## src/rtl/jt4701_quadn.sv

```systemverilog
`default_nettype none
// ---------------------------------------------------------------------------
// jt4701_quadn : N-channel x4 quadrature counter with glitch filter and a
// tear-free read snapshot. Define JTFRAME_QUADCNT_SAT_EN to saturate counts.
// Rev 1.0
// ---------------------------------------------------------------------------
module jt4701_quadn #(
  parameter int CH     = 2,
  parameter int CW     = 12,
  parameter int FILTER = 3,
  localparam int SW    = (CH > 1) ? $clog2(CH) : 1
) (
  input  logic          clk,
  input  logic          rstn,
  input  logic [CH-1:0] qa,
  input  logic [CH-1:0] qb,
  input  logic [CH-1:0] ch_rst,
  input  logic          csn,
  input  logic          uln,
  input  logic [SW-1:0] ch_sel,
  output logic [7:0]    dout,
  output logic          cfn,
  output logic          dir
);

`ifdef JTFRAME_QUADCNT_SAT_EN
  localparam bit SAT = 1'b1;
`else
  localparam bit SAT = 1'b0;
`endif

  logic [1:0]    r_s1   [CH];
  logic [1:0]    r_s2   [CH];
  logic [1:0]    r_prev [CH];
  logic [1:0]    w_acc  [CH];
  logic [CW-1:0] r_cnt  [CH];
  logic [CW-1:0] r_snap [CH];
  logic [CW-1:0] w_nxt  [CH];
  logic [CH-1:0] r_flag, r_err, r_dir;
  logic [CH-1:0] w_up, w_dn, w_bad, w_chg;
  logic          r_csn, r_rd_up, r_cfn, r_dir_o;
  logic [SW-1:0] r_rd_ch;
  logic [7:0]    r_dout;
  logic          w_fall, w_rise;
  logic [CW-1:0] w_src;
  logic          w_err_s, w_flag_s, w_dir_s;

  assign w_fall = ~csn & r_csn;
  assign w_rise = csn & ~r_csn;

  // Position of {A,B} along the up sequence 00,10,11,01
  function automatic logic [1:0] gidx(input logic [1:0] v);
    return {v[0], v[1] ^ v[0]};
  endfunction

  genvar gi;
  generate
    for (gi = 0; gi < CH; gi++) begin : g_ch
      if (FILTER > 0) begin : g_filt
        localparam int FW = $clog2(FILTER + 1) + 1;
        logic [1:0]    r_acc, r_cand;
        logic [FW-1:0] r_fcnt;
        logic [FW-1:0] w_held;
        assign w_held = (r_s2[gi] == r_cand) ? r_fcnt + 1'b1 : FW'(1);
        always_ff @(posedge clk or negedge rstn) begin
          if (!rstn) begin
            r_acc  <= 2'b00;
            r_cand <= 2'b00;
            r_fcnt <= '0;
          end else begin
            r_cand <= r_s2[gi];
            if (r_s2[gi] == r_acc) begin
              r_fcnt <= '0;
            end else if (w_held >= FW'(FILTER)) begin
              r_acc  <= r_s2[gi];
              r_fcnt <= '0;
            end else begin
              r_fcnt <= w_held;
            end
          end
        end
        assign w_acc[gi] = r_acc;
      end else begin : g_nofilt
        assign w_acc[gi] = r_s2[gi];
      end
    end
  endgenerate

  always_comb begin
    w_up  = '0;
    w_dn  = '0;
    w_bad = '0;
    w_chg = '0;
    for (int i = 0; i < CH; i++) begin
      w_nxt[i] = r_cnt[i];
      case (gidx(w_acc[i]) - gidx(r_prev[i]))
        2'd1:    w_up[i]  = 1'b1;
        2'd3:    w_dn[i]  = 1'b1;
        2'd2:    w_bad[i] = 1'b1;
        default: ;
      endcase
      if (w_up[i] && !(SAT && r_cnt[i] == '1)) begin
        w_nxt[i] = r_cnt[i] + 1'b1;
        w_chg[i] = 1'b1;
      end else if (w_dn[i] && !(SAT && r_cnt[i] == '0)) begin
        w_nxt[i] = r_cnt[i] - 1'b1;
        w_chg[i] = 1'b1;
      end
    end
  end

  // On the snapshot cycle read straight from the counter so data is valid one cycle after csn falls
  always_comb begin
    w_src    = '0;
    w_err_s  = 1'b0;
    w_flag_s = 1'b0;
    w_dir_s  = 1'b0;
    for (int i = 0; i < CH; i++) begin
      if (ch_sel == SW'(i)) begin
        w_src    = w_fall ? r_cnt[i] : r_snap[i];
        w_err_s  = r_err[i];
        w_flag_s = r_flag[i];
        w_dir_s  = r_dir[i];
      end
    end
  end

  always_ff @(posedge clk or negedge rstn) begin
    if (!rstn) begin
      for (int i = 0; i < CH; i++) begin
        r_s1[i]   <= 2'b00;
        r_s2[i]   <= 2'b00;
        r_prev[i] <= 2'b00;
        r_cnt[i]  <= '0;
        r_snap[i] <= '0;
      end
      r_flag  <= '0;
      r_err   <= '0;
      r_dir   <= '0;
      r_csn   <= 1'b1;
      r_rd_up <= 1'b0;
      r_rd_ch <= '0;
      r_dout  <= 8'h00;
      r_cfn   <= 1'b1;
      r_dir_o <= 1'b0;
    end else begin
      r_csn   <= csn;
      r_cfn   <= ~|r_flag;
      r_dir_o <= w_dir_s;
      if (!csn) begin
        r_rd_up <= uln;
        r_rd_ch <= ch_sel;
        r_dout  <= uln ? {w_err_s, w_flag_s, w_dir_s, 5'(w_src[CW-1:8])} : w_src[7:0];
      end
      for (int i = 0; i < CH; i++) begin
        r_s1[i]   <= {qa[i], qb[i]};
        r_s2[i]   <= r_s1[i];
        r_prev[i] <= w_acc[i];
        if (ch_rst[i]) begin
          r_cnt[i]  <= '0;
          r_snap[i] <= '0;
          r_flag[i] <= 1'b0;
          r_err[i]  <= 1'b0;
          r_dir[i]  <= 1'b0;
        end else begin
          r_cnt[i] <= w_nxt[i];
          if (w_up[i] || w_dn[i])
            r_dir[i] <= w_up[i];
          if (w_chg[i])
            r_flag[i] <= 1'b1;
          else if (w_rise)
            r_flag[i] <= 1'b0;
          if (w_bad[i])
            r_err[i] <= 1'b1;
          else if (w_rise && r_rd_up && r_rd_ch == SW'(i))
            r_err[i] <= 1'b0;
          if (w_fall)
            r_snap[i] <= r_cnt[i];
        end
      end
    end
  end

  assign dout = r_dout;
  assign cfn  = r_cfn;
  assign dir  = r_dir_o;

endmodule
`default_nettype wire

```

## config.mk

```make
export PLATFORM = asap7
export DESIGN_NAME = jt4701_quadn
export DESIGN_NICKNAME = d
export VERILOG_FILES = /design/src/rtl/jt4701_quadn.sv
export SDC_FILE = /design/constraint.sdc
export NUM_CORES = 1
export LEC_CHECK = 0
export ABC_AREA = 1
export ABC_CLOCK_PERIOD_IN_PS = 395
export BUFFER_PORTS_ARGS = -buffer_cell BUFx3_ASAP7_75t_R
export CORE_UTILIZATION = 50
export CORNER = BC
export DETAILED_ROUTE_END_ITERATION = 16
export PLACE_DENSITY = 0.69
export SYNTH_ARGS = -nofsm -noshare
export SYNTH_HDL_FRONTEND = slang
export SYNTH_SLANG_ARGS = --single-unit
```

## constraint.sdc

```tcl
# times in ps, capacitances in fF
create_clock -name clk -period 395 [get_ports clk]
set_input_delay 59.25 -clock clk [delete_from_list [all_inputs] [get_ports clk]]
set_output_delay 59.25 -clock clk [all_outputs]
set_load 0.5 [all_outputs]
```

Word-level counts from Yosys, hierarchy flattened
Index checks and enable logic that the tools add are counted.
{"block": "totals", "ff_bits": 93, "latchBits": 0, "ramBits": 0, "rom_bits": 0, "wordCells": 122, "memories": 0}
{"block": "op_classes", "add_sub_neg": 8, "mul": 0, "n_div": 0, "order_cmp": 2, "eq_ne": 10, "shifts": 0, "mux": 46, "n_bitwise": 11, "reduce_logical": 17}
{"operator": "$mux 12", "n": 11}
{"operator": "$mux 1", "n": 28}
{"operator": "$add 12x1->12 const B", "n": 2}
{"operator": "$sub 12x1->12 const B", "n": 2}
{"operator": "$mux 3", "n": 6}
{"operator": "$reduce_bool 3->1", "n": 6}
{"operator": "$eq 2x2->1", "n": 4}
{"operator": "$eq 2x2->1 const B", "n": 4}
{"operator": "$mux 8", "n": 1}
{"operator": "$add 3x1->3 const B", "n": 2}
{"operator": "$ge 3x2->1 const B", "n": 2}
{"operator": "$not 1->1", "n": 5}
{"operator": "$eq 2x1->1 const B", "n": 2}
{"operator": "$reduce_and 2->1", "n": 2}
{"operator": "$reduce_bool 2->1", "n": 2}
{"operator": "$sub 2x2->2", "n": 2}
{"operator": "$xor 1x1->1", "n": 4}
{"operator": "$logic_and 1x1->1", "n": 3}
{"operator": "$and 1x1->1", "n": 2}
{"operator": "$logic_or 1x1->1", "n": 2}
{"operator": "$reduce_or 2->1", "n": 1}
{"operator": "$logic_not 1->1", "n": 1}

Longest topological paths before layout
Gate-level depths: netlist (run 1).
{"block": "depth", "depth_word": 8, "depth_mapped": 13, "ltp_nobuf": 12}

Worst setup path before layout (run 1)
OpenSTA, ideal clock, no wires.
{"block": "synth_timing", "kind": "register -> register", "from": "register g_ch[1].g_filt.r_acc[0]", "to": "register r_cnt[8] (netlist bit)", "setup_time_ps": 15.1, "arrival_ps": 278.9, "slack_ps": 101.1, "path_stages_with_launch": 13, "path_buffers": 1, "period_less_slack_ps": 293.9, "path_cell_list": "DFFASRHQNx1 > XNOR2x1 > XOR2x2 > AOI21x1 > BUFx6f > INVx1 > FAx1 > NOR2x1 > NAND2x1 > NAND2x1 > AO21x1 > AND2x2 > OAI21x1"}
{"block": "synth_via", "elab_chain_len": 6, "elab_cells_between_ends": 9, "cone_classes": "add/sub (1); eq/ne (2); mux (4); bitwise (1); reduce/logical (1)"}
{"element": "start, declared", "line_no": "61", "rtl": "logic [1:0] r_acc, r_cand;"}
{"element": "start signal, assigned", "line_no": "75", "rtl": "r_acc <= r_s2[gi];"}
{"element": "$xor 1x1->1", "line_no": "53", "rtl": "return {v[0], v[1] ^ v[0]};"}
{"element": "$sub 2x2->2 *", "line_no": "96", "rtl": "case (gidx(w_acc[i]) - gidx(r_prev[i]))"}
{"element": "$eq 2x1->1", "line_no": "96"}
{"element": "$mux 1", "line_no": "96"}
{"element": "$mux 12", "line_no": "102", "rtl": "if (w_up[i] && !(SAT && r_cnt[i] == '1)) begin"}
{"element": "$mux 12", "line_no": "159", "rtl": "if (ch_rst[i]) begin"}
{"element": "end signal, assigned by index", "line_no": "166", "rtl": "r_cnt[i] <= w_nxt[i];"}
{"element": "end, declared", "line_no": "36", "rtl": "logic [CW-1:0] r_cnt [CH];"}
Every way passes the cells marked *; elsewhere a longest branch is shown, timed or not.
A chain may end at the register's enable or synchronous reset.

Final worst setup path (run 1)
{"block": "layout_timing", "from": "register g_ch[1].g_filt.r_acc[0]", "to": "register r_cnt[11] (netlist bit)"}
The elaborated chain is that of the path after synthesis.

==> results of run 1 <==
## registers in the layout, summed over array words and instances, names as in the netlist
signal / count
g_ch.g_filt.r_cand: 4
r_rd_up: 1
g_ch.g_filt.r_fcnt: 4
r_err: 2
r_rd_ch: 1
g_ch.g_filt.r_acc: 4
r_prev: 4
dir: 1
r_csn: 1
r_snap: 24
r_flag: 2
r_cnt: 24
r_dir: 2
r_s1: 4
r_s2: 4
dout: 8
cfn: 1
## placed cells by master, fill, tap and decap left out, types with 3 or more instances in the layout
master,instances
XNOR2x2,9
AO22x1,4
TIEHIx1,91
NOR2x1,57
DFFASRHQNx1,91
NAND2x1,37
AND3x1,4
OAI22x1,10
NOR2x2,3
OR2x2,3
BUFx3,25
AO21x1,88
XOR2x2,42
NAND2x2,6
OA21x2,6
AOI21x1,15
OAI21x1,36
AO32x1,5
INVx4,3
BUFx4,9
INVx1,86
AND2x2,41
NAND3x1,7
## cell type report
| type | instances | area, um^2 |
|---|---|---|
| clock buffer | 11 | 1.06 |
| clock inverter | 5 | 0.656 |
| fill | 862 | 70.5 |
| inverter | 88 | 3.88 |
| multi-input combinational | 388 | 42.0 |
| sequential | 91 | 34.5 |
| tap | 94 | 2.74 |
| tie | 91 | 3.98 |
| timing repair buffer | 26 | 2.33 |
## through the flow
step	utilization, %	instance area (um^2)	hold slack, ps	cells	setup WS (ps)
2_1_floorplan	-	85.9	30.8	676	101
3_3_place_gp	55.3	89.5	30.9	778	84.6
3_5_place_dp	55.3	89.5	31.4	778	77.7
4_1_cts	56.4	91.2	3.29	794	73.2
5_1_grt	56.4	91.2	1.40	794	59.8
6_report	56.4	91.2	5.32	794	72.8
## per-layer routing
metal / share of wire, % / vias up / GRT usage, % / wire, um
M1: - / 1988 / - / -
M2: 40 / 2904 / 20.1 / 564
M3: 51 / 224 / 17.1 / 710
M4: 7.0 / 29 / 1.64 / 98
M5: 2.1 / 2 / 2.57 / 30
M6: 0 / 0 / 0 / 0
M7: 0 / - / 0 / 0
## worst max-delay path: cells and delay by family, from the launching register on
kind	cells	cell delay (ps)
xor+xnor	3	85
compound gates	3	60
flops	1	60
simple gates	4	57
buf+inv	2	42
## kinds of logic (layout without fill, tap and decap cells)
logic type | after synthesis | in the layout | synth area share, %
AOI/OAI and AO/OA | 168 | 168 | 21.2
xor gates and xnor gates | 54 | 54 | 10.6
DFF | 91 | 91 | 42.1
other | 1 | 91 | 0.0534
buffers and inverters | 106 | 130 | 6.60
adders and majority gates | 2 | 2 | 0.498
and+or+nand+nor | 164 | 164 | 19.0
## worst max-delay path by stage
stage | endpoint | depth (start not counted) | slack (ps) | start
after global placement | r_cnt[11] | 12 | 85 | g_ch[1].g_filt.r_acc[0]
after global routing | r_cnt[11] | 12 | 60 | g_ch[1].g_filt.r_acc[0]
final | r_cnt[11] | 12 | 73 | g_ch[1].g_filt.r_acc[0]
after detailed placement | r_cnt[11] | 12 | 78 | g_ch[1].g_filt.r_acc[0]
after floorplan | r_cnt[8] | 12 | 101 | g_ch[1].g_filt.r_acc[0]
after CTS | r_cnt[11] | 12 | 73 | g_ch[1].g_filt.r_acc[0]
==> impl_results.md, run 1 <==
* Placeable Area at between 150 and 200 um^2
* Vias per cell at roughly 6.5
* Yosys top cell area share at a little over two fifths
* Hpwl dp at roughly 1100 um
* Setup TNS at 0 ps
* Final hold violations at 0
* Crit path kind: flip-flop to flip-flop
* Gate Count Post-Synth at 586
* Antenna Cells at 0
* Root Buffer: BUFx4
* Status: complete, no violations
* Clock sinks at 91
* CP Max Fanout at 15
* CP cell instances: XNOR2x1, XOR2x2, AOI21x1, BUFx6f, XOR2x2, NAND2x1, NOR2x2, INVx1, NOR2x1, OAI21x1, NAND2x1, OAI21x1
* Dominant cells by area after synthesis: DFFASRHQNx1, AO21x1, XOR2x2
* CTS clock-pin slew for the worst setup and hold paths at approximately 20 ps
* CP Capture Type: flip-flop
* Post-CTS Resized at 0
* Global-route wire length before repair at 2340 um
* Port bufs at 20
* Die height at around 15 um
* Grt total ovfl at 0
* WHS Endpoint: r_s1[1]
* Initial core utilization at ~51%
* Htree depth at 3
* Setup bufs post-CTS at 0
* Startpoint types: flip-flop
* Area leader, netlist: DFFASRHQNx1
* DRC violations left at 0
* Fraction of layout cells with a size suffix above 1 at 22.4%
* Ys flop type: DFFASRHQNx1
* Synthesis warning total at 1
* Fin crit share at approximately four fifths
* R2R depth at 12
* Final net count at ~700
* Critical path's slowest cell: DFFASRHQNx1
* Area Growth Syn to Fin at 11.2%
* Synthesized cell area at 82.0 um^2
* First-pass DRT Iterations at 4
* DR vias at 5147
* RR Startpoint: g_ch[1].g_filt.r_acc[0]
* CP required at between 400 and 500 ps
* Tightest Hold Check Type: primary input to flip-flop
* Total GRT Usage at 8.47%
* Min-delay src: qa[1]
* Wire per inst at about 1.8 um
* R2R Setup Slk at around 73 ps
* Die Wd at roughly 15 um
* Endpoints failing setup at 0
* Asr flop ratio synth at 100%
* Bufs on Longest Clock Path at 2
* Slew headroom at a little over half
* Clock skew at between 2 and 3 ps
* FP Rows at 47
* Max incr delay on CP at ~60 ps
* Synth cell count leaders: DFFASRHQNx1, AO21x1, INVx1, NOR2x1, XOR2x2
* Average size of a mapped cell at around 0.14 um^2
* Min Clock Period, post-route at ~320 ps
* RSZ-0062 raised after global routing: false
* Worst Path Arrival at 358 ps
* # hold bufs at CTS at 0
* Slew @ Worst Pin at roughly 150 ps
* I/O pins at 21
* Max Slew Vio Count at 0
* Number of buffers created by CTS at 9
* Vias in the first global route at 4887
* Sequential area share after synthesis at 42.1%
* Final Wtd Congestion at ~0.58
* Routed wire length at roughly 1400 um
* CTS tree: built
* Die area at roughly 220 um^2
* Largest net degree at the start of global routing at between 50 and 60
* Most frequent cell after synthesis: DFFASRHQNx1
* Seq cells post-synth at around 90
* Hold path depth at 1
* F_max at approximately 3100 MHz
* DR iter-0 viols at between 80 and 90
* Worst R2R End: r_cnt[11]
* Clock latency on the worst-skew pair at a little under 50 ps
* Distinct cells, synth at 32
* Post-route ant nets at 0
* Max_cap viols at 0
Power of run 1 is left out: the tool's default activity adds up to more than one toggle a clock period on the data nets, which glitch-free logic cannot reach.
==> inputs of run 2 (changes only) <==
- ABC_CLOCK_PERIOD_IN_PS: 395 -> 280
- PLACE_DENSITY: 0.69 -> 0.71
- clock period: 395 -> 280 ps (I/O delays scaled with it)
==> impl_results.md, run 2 (synthesized netlist as in run 1, its figures left out) <==
* Final hold violations at 4 (+4)
* CTS clock-pin slew for the worst setup and hold paths at 23 ps (+3 ps)
* RSZ-0062 raised after global routing: true
* Clock latency on the worst-skew pair at 51 ps (+2 ps)
* Grt total ovfl at 0 (unchanged)
* Clock skew at 4.19 ps (+1.25 ps)
* Root Buffer: BUFx4
* Worst hold margin at -5.46 ps (-10.8 ps)
* Min Clock Period, post-route at 277 ps (-45.2 ps)
* Htree depth at 3 (unchanged)
* Crit path kind: flip-flop to flip-flop
* Global-route wire length before repair at 2380 um (+1.4%)
* Worst Path Arrival at 314 ps (-44 ps)
* Slew headroom at 45.0% (-8.7 points)
* Final instance count without filler cells at 834 (+5.0%)
* Setup TNS at 0 ps (unchanged)
* Max Slew Vio Count at 0 (unchanged)
* CTS tree: built
* Die area at 219 um^2 (unchanged)
* R2R Setup Slk at 3 ps (-70 ps)
* Fraction of layout cells with a size suffix above 1 at 27.2% (+4.7 points)
* Dpl ws at -2.77 ps (-80.5 ps)
* Status: finished, violations left
* Endpoints failing setup at 0 (unchanged)
* Port bufs at 20 (unchanged)
* Die Wd at 14.8 um (unchanged)
* FP Rows at 47 (unchanged)
* Initial core utilization at 50.7% (unchanged)
* DRC violations left at 0 (unchanged)
* Final net count at 748 (+5.6%)
* Slew @ Worst Pin at 176 ps (+27.8 ps)
* Fin crit share at 98.9% (+17 points)
* CP required at 317 ps (-114 ps)
* Clock sinks at 91 (unchanged)
* Final Wtd Congestion at 0.559 (-3.1%)
* Die height at 14.8 um (unchanged)
* Wire per inst at 1.74 um (-1.7%)
* DR vias at 5404 (+5.0%)
* R2R depth at 13 (+1)
* RR Startpoint: g_ch[1].g_filt.r_acc[0]
* DR iter-0 viols at 71 (-17%)
* Startpoint types: flip-flop
* Failing checks: negative hold slack
* First-pass DRT Iterations at 5 (+1)
* Area Growth Syn to Fin at 16.0%
* Tightest Hold Check Type: primary input to asynchronous set/reset pin
* I/O pins at 21 (unchanged)
* Setup slack after layout at 2.95 ps (-69.8 ps)
* Number of buffers created by CTS at 9 (unchanged)
* CP Capture Type: flip-flop
* Total GRT Usage at 8.56% (+0.087 points)
* Vias per cell at 6.48 (about the same)
* CP Max Fanout at 4 (-11)
* Most frequent cells in the layout: DFFASRHQNx1, TIEHIx1, AO21x1
* Antenna Cells at 0 (unchanged)
* Post-route ant nets at 0 (unchanged)
* Routed wire length at 1450 um (+3.2%)
* Placeable Area at 162 um^2 (unchanged)
* Vias in the first global route at 5071 (+3.8%)
* Worst R2R End: r_cnt[8]
* Placed insts at 792 (+1.8%)
* F_max at 3610 MHz (+16%)
* Bufs on Longest Clock Path at 2 (unchanged)
* Hpwl dp at 1070 um (-0.28%)
* Max_cap viols at 0 (unchanged)
* Largest net degree at the start of global routing at 55 (unchanged)
[run 2: changes by cell type in the layout (fill, tap and decap cells not counted), sizes merged]
cell | before | now
BUF | 37 | 77
[run 2: metal layers]
layer / wire length (um) / share of wire, % / track usage [%] / vias to the layer above
M3: 756 / 52 / 17.8 / 259
M5: 26 / 1.8 / 2.23 / 0
M7: 0 / 0 / 0 / -
M2: 550 / 38 / 19.9 / 3053
M1: - / - / - / 2068
M6: 0 / 0 / 0 / 0
M4: 116 / 8.0 / 1.66 / 24
[run 2: worst max-delay path by stage]
| stage | start | end | slack, ps |
|---|---|---|---|
| 2_1_floorplan | g_ch[1].g_filt.r_acc[0] | r_cnt[8] | -4 |
| 4_1_cts | g_ch[0].g_filt.r_acc[0] | r_cnt[22] | 0.7 |
| 6_report | g_ch[1].g_filt.r_acc[0] | r_cnt[8] | 3 |
| 5_1_grt | g_ch[1].g_filt.r_acc[0] | r_cnt[8] | -8 |
| 3_5_place_dp | g_ch[1].g_filt.r_acc[0] | r_cnt[11] | -3 |
| 3_3_place_gp | g_ch[1].g_filt.r_acc[0] | r_cnt[11] | 3 |
[run 2: critical path, cell delays in order, from the launching register on]
cell and delay, ps:
DFFASRHQNx1 57, XOR2x2 31, INVx2 7, OAI21x1 10, AOI21x1 20, BUFx6f 18
INVx4 5, FAx1 22, NOR2x1 20, NAND2x1 16, NAND2x1 11, AO21x1 21
AND2x2 16, OAI21x1 8
[run 2: repair_timing]
action	4_1_cts	5_1_grt
gates resized for setup	0	4
endpoints found under the hold margin	4	0
setup endpoints to repair	8	13
setup buffers	2	14
hold buffers	8	0
pin swaps	4	20
cloned	1	1
[run 2: final cells by class]
type | instances | area, um^2
clock buffer | 11 | 1.33
clock inverter | 5 | 0.700
fill | 834 | 66.6
inverter | 88 | 3.97
multi-input combinational | 388 | 42.1
sequential | 91 | 34.5
tap | 94 | 2.74
tie | 91 | 3.98
timing repair buffer | 66 | 5.80
[run 2: stage by stage]
stage	util (%)	cell area [um^2]
global placement	56.1	90.8
detailed placement	56.1	90.8
CTS	57.9	93.6
floorplan	-	86.0
finish	58.8	95.1
global route	58.8	95.1
Power of run 2 is left out for the same reason.
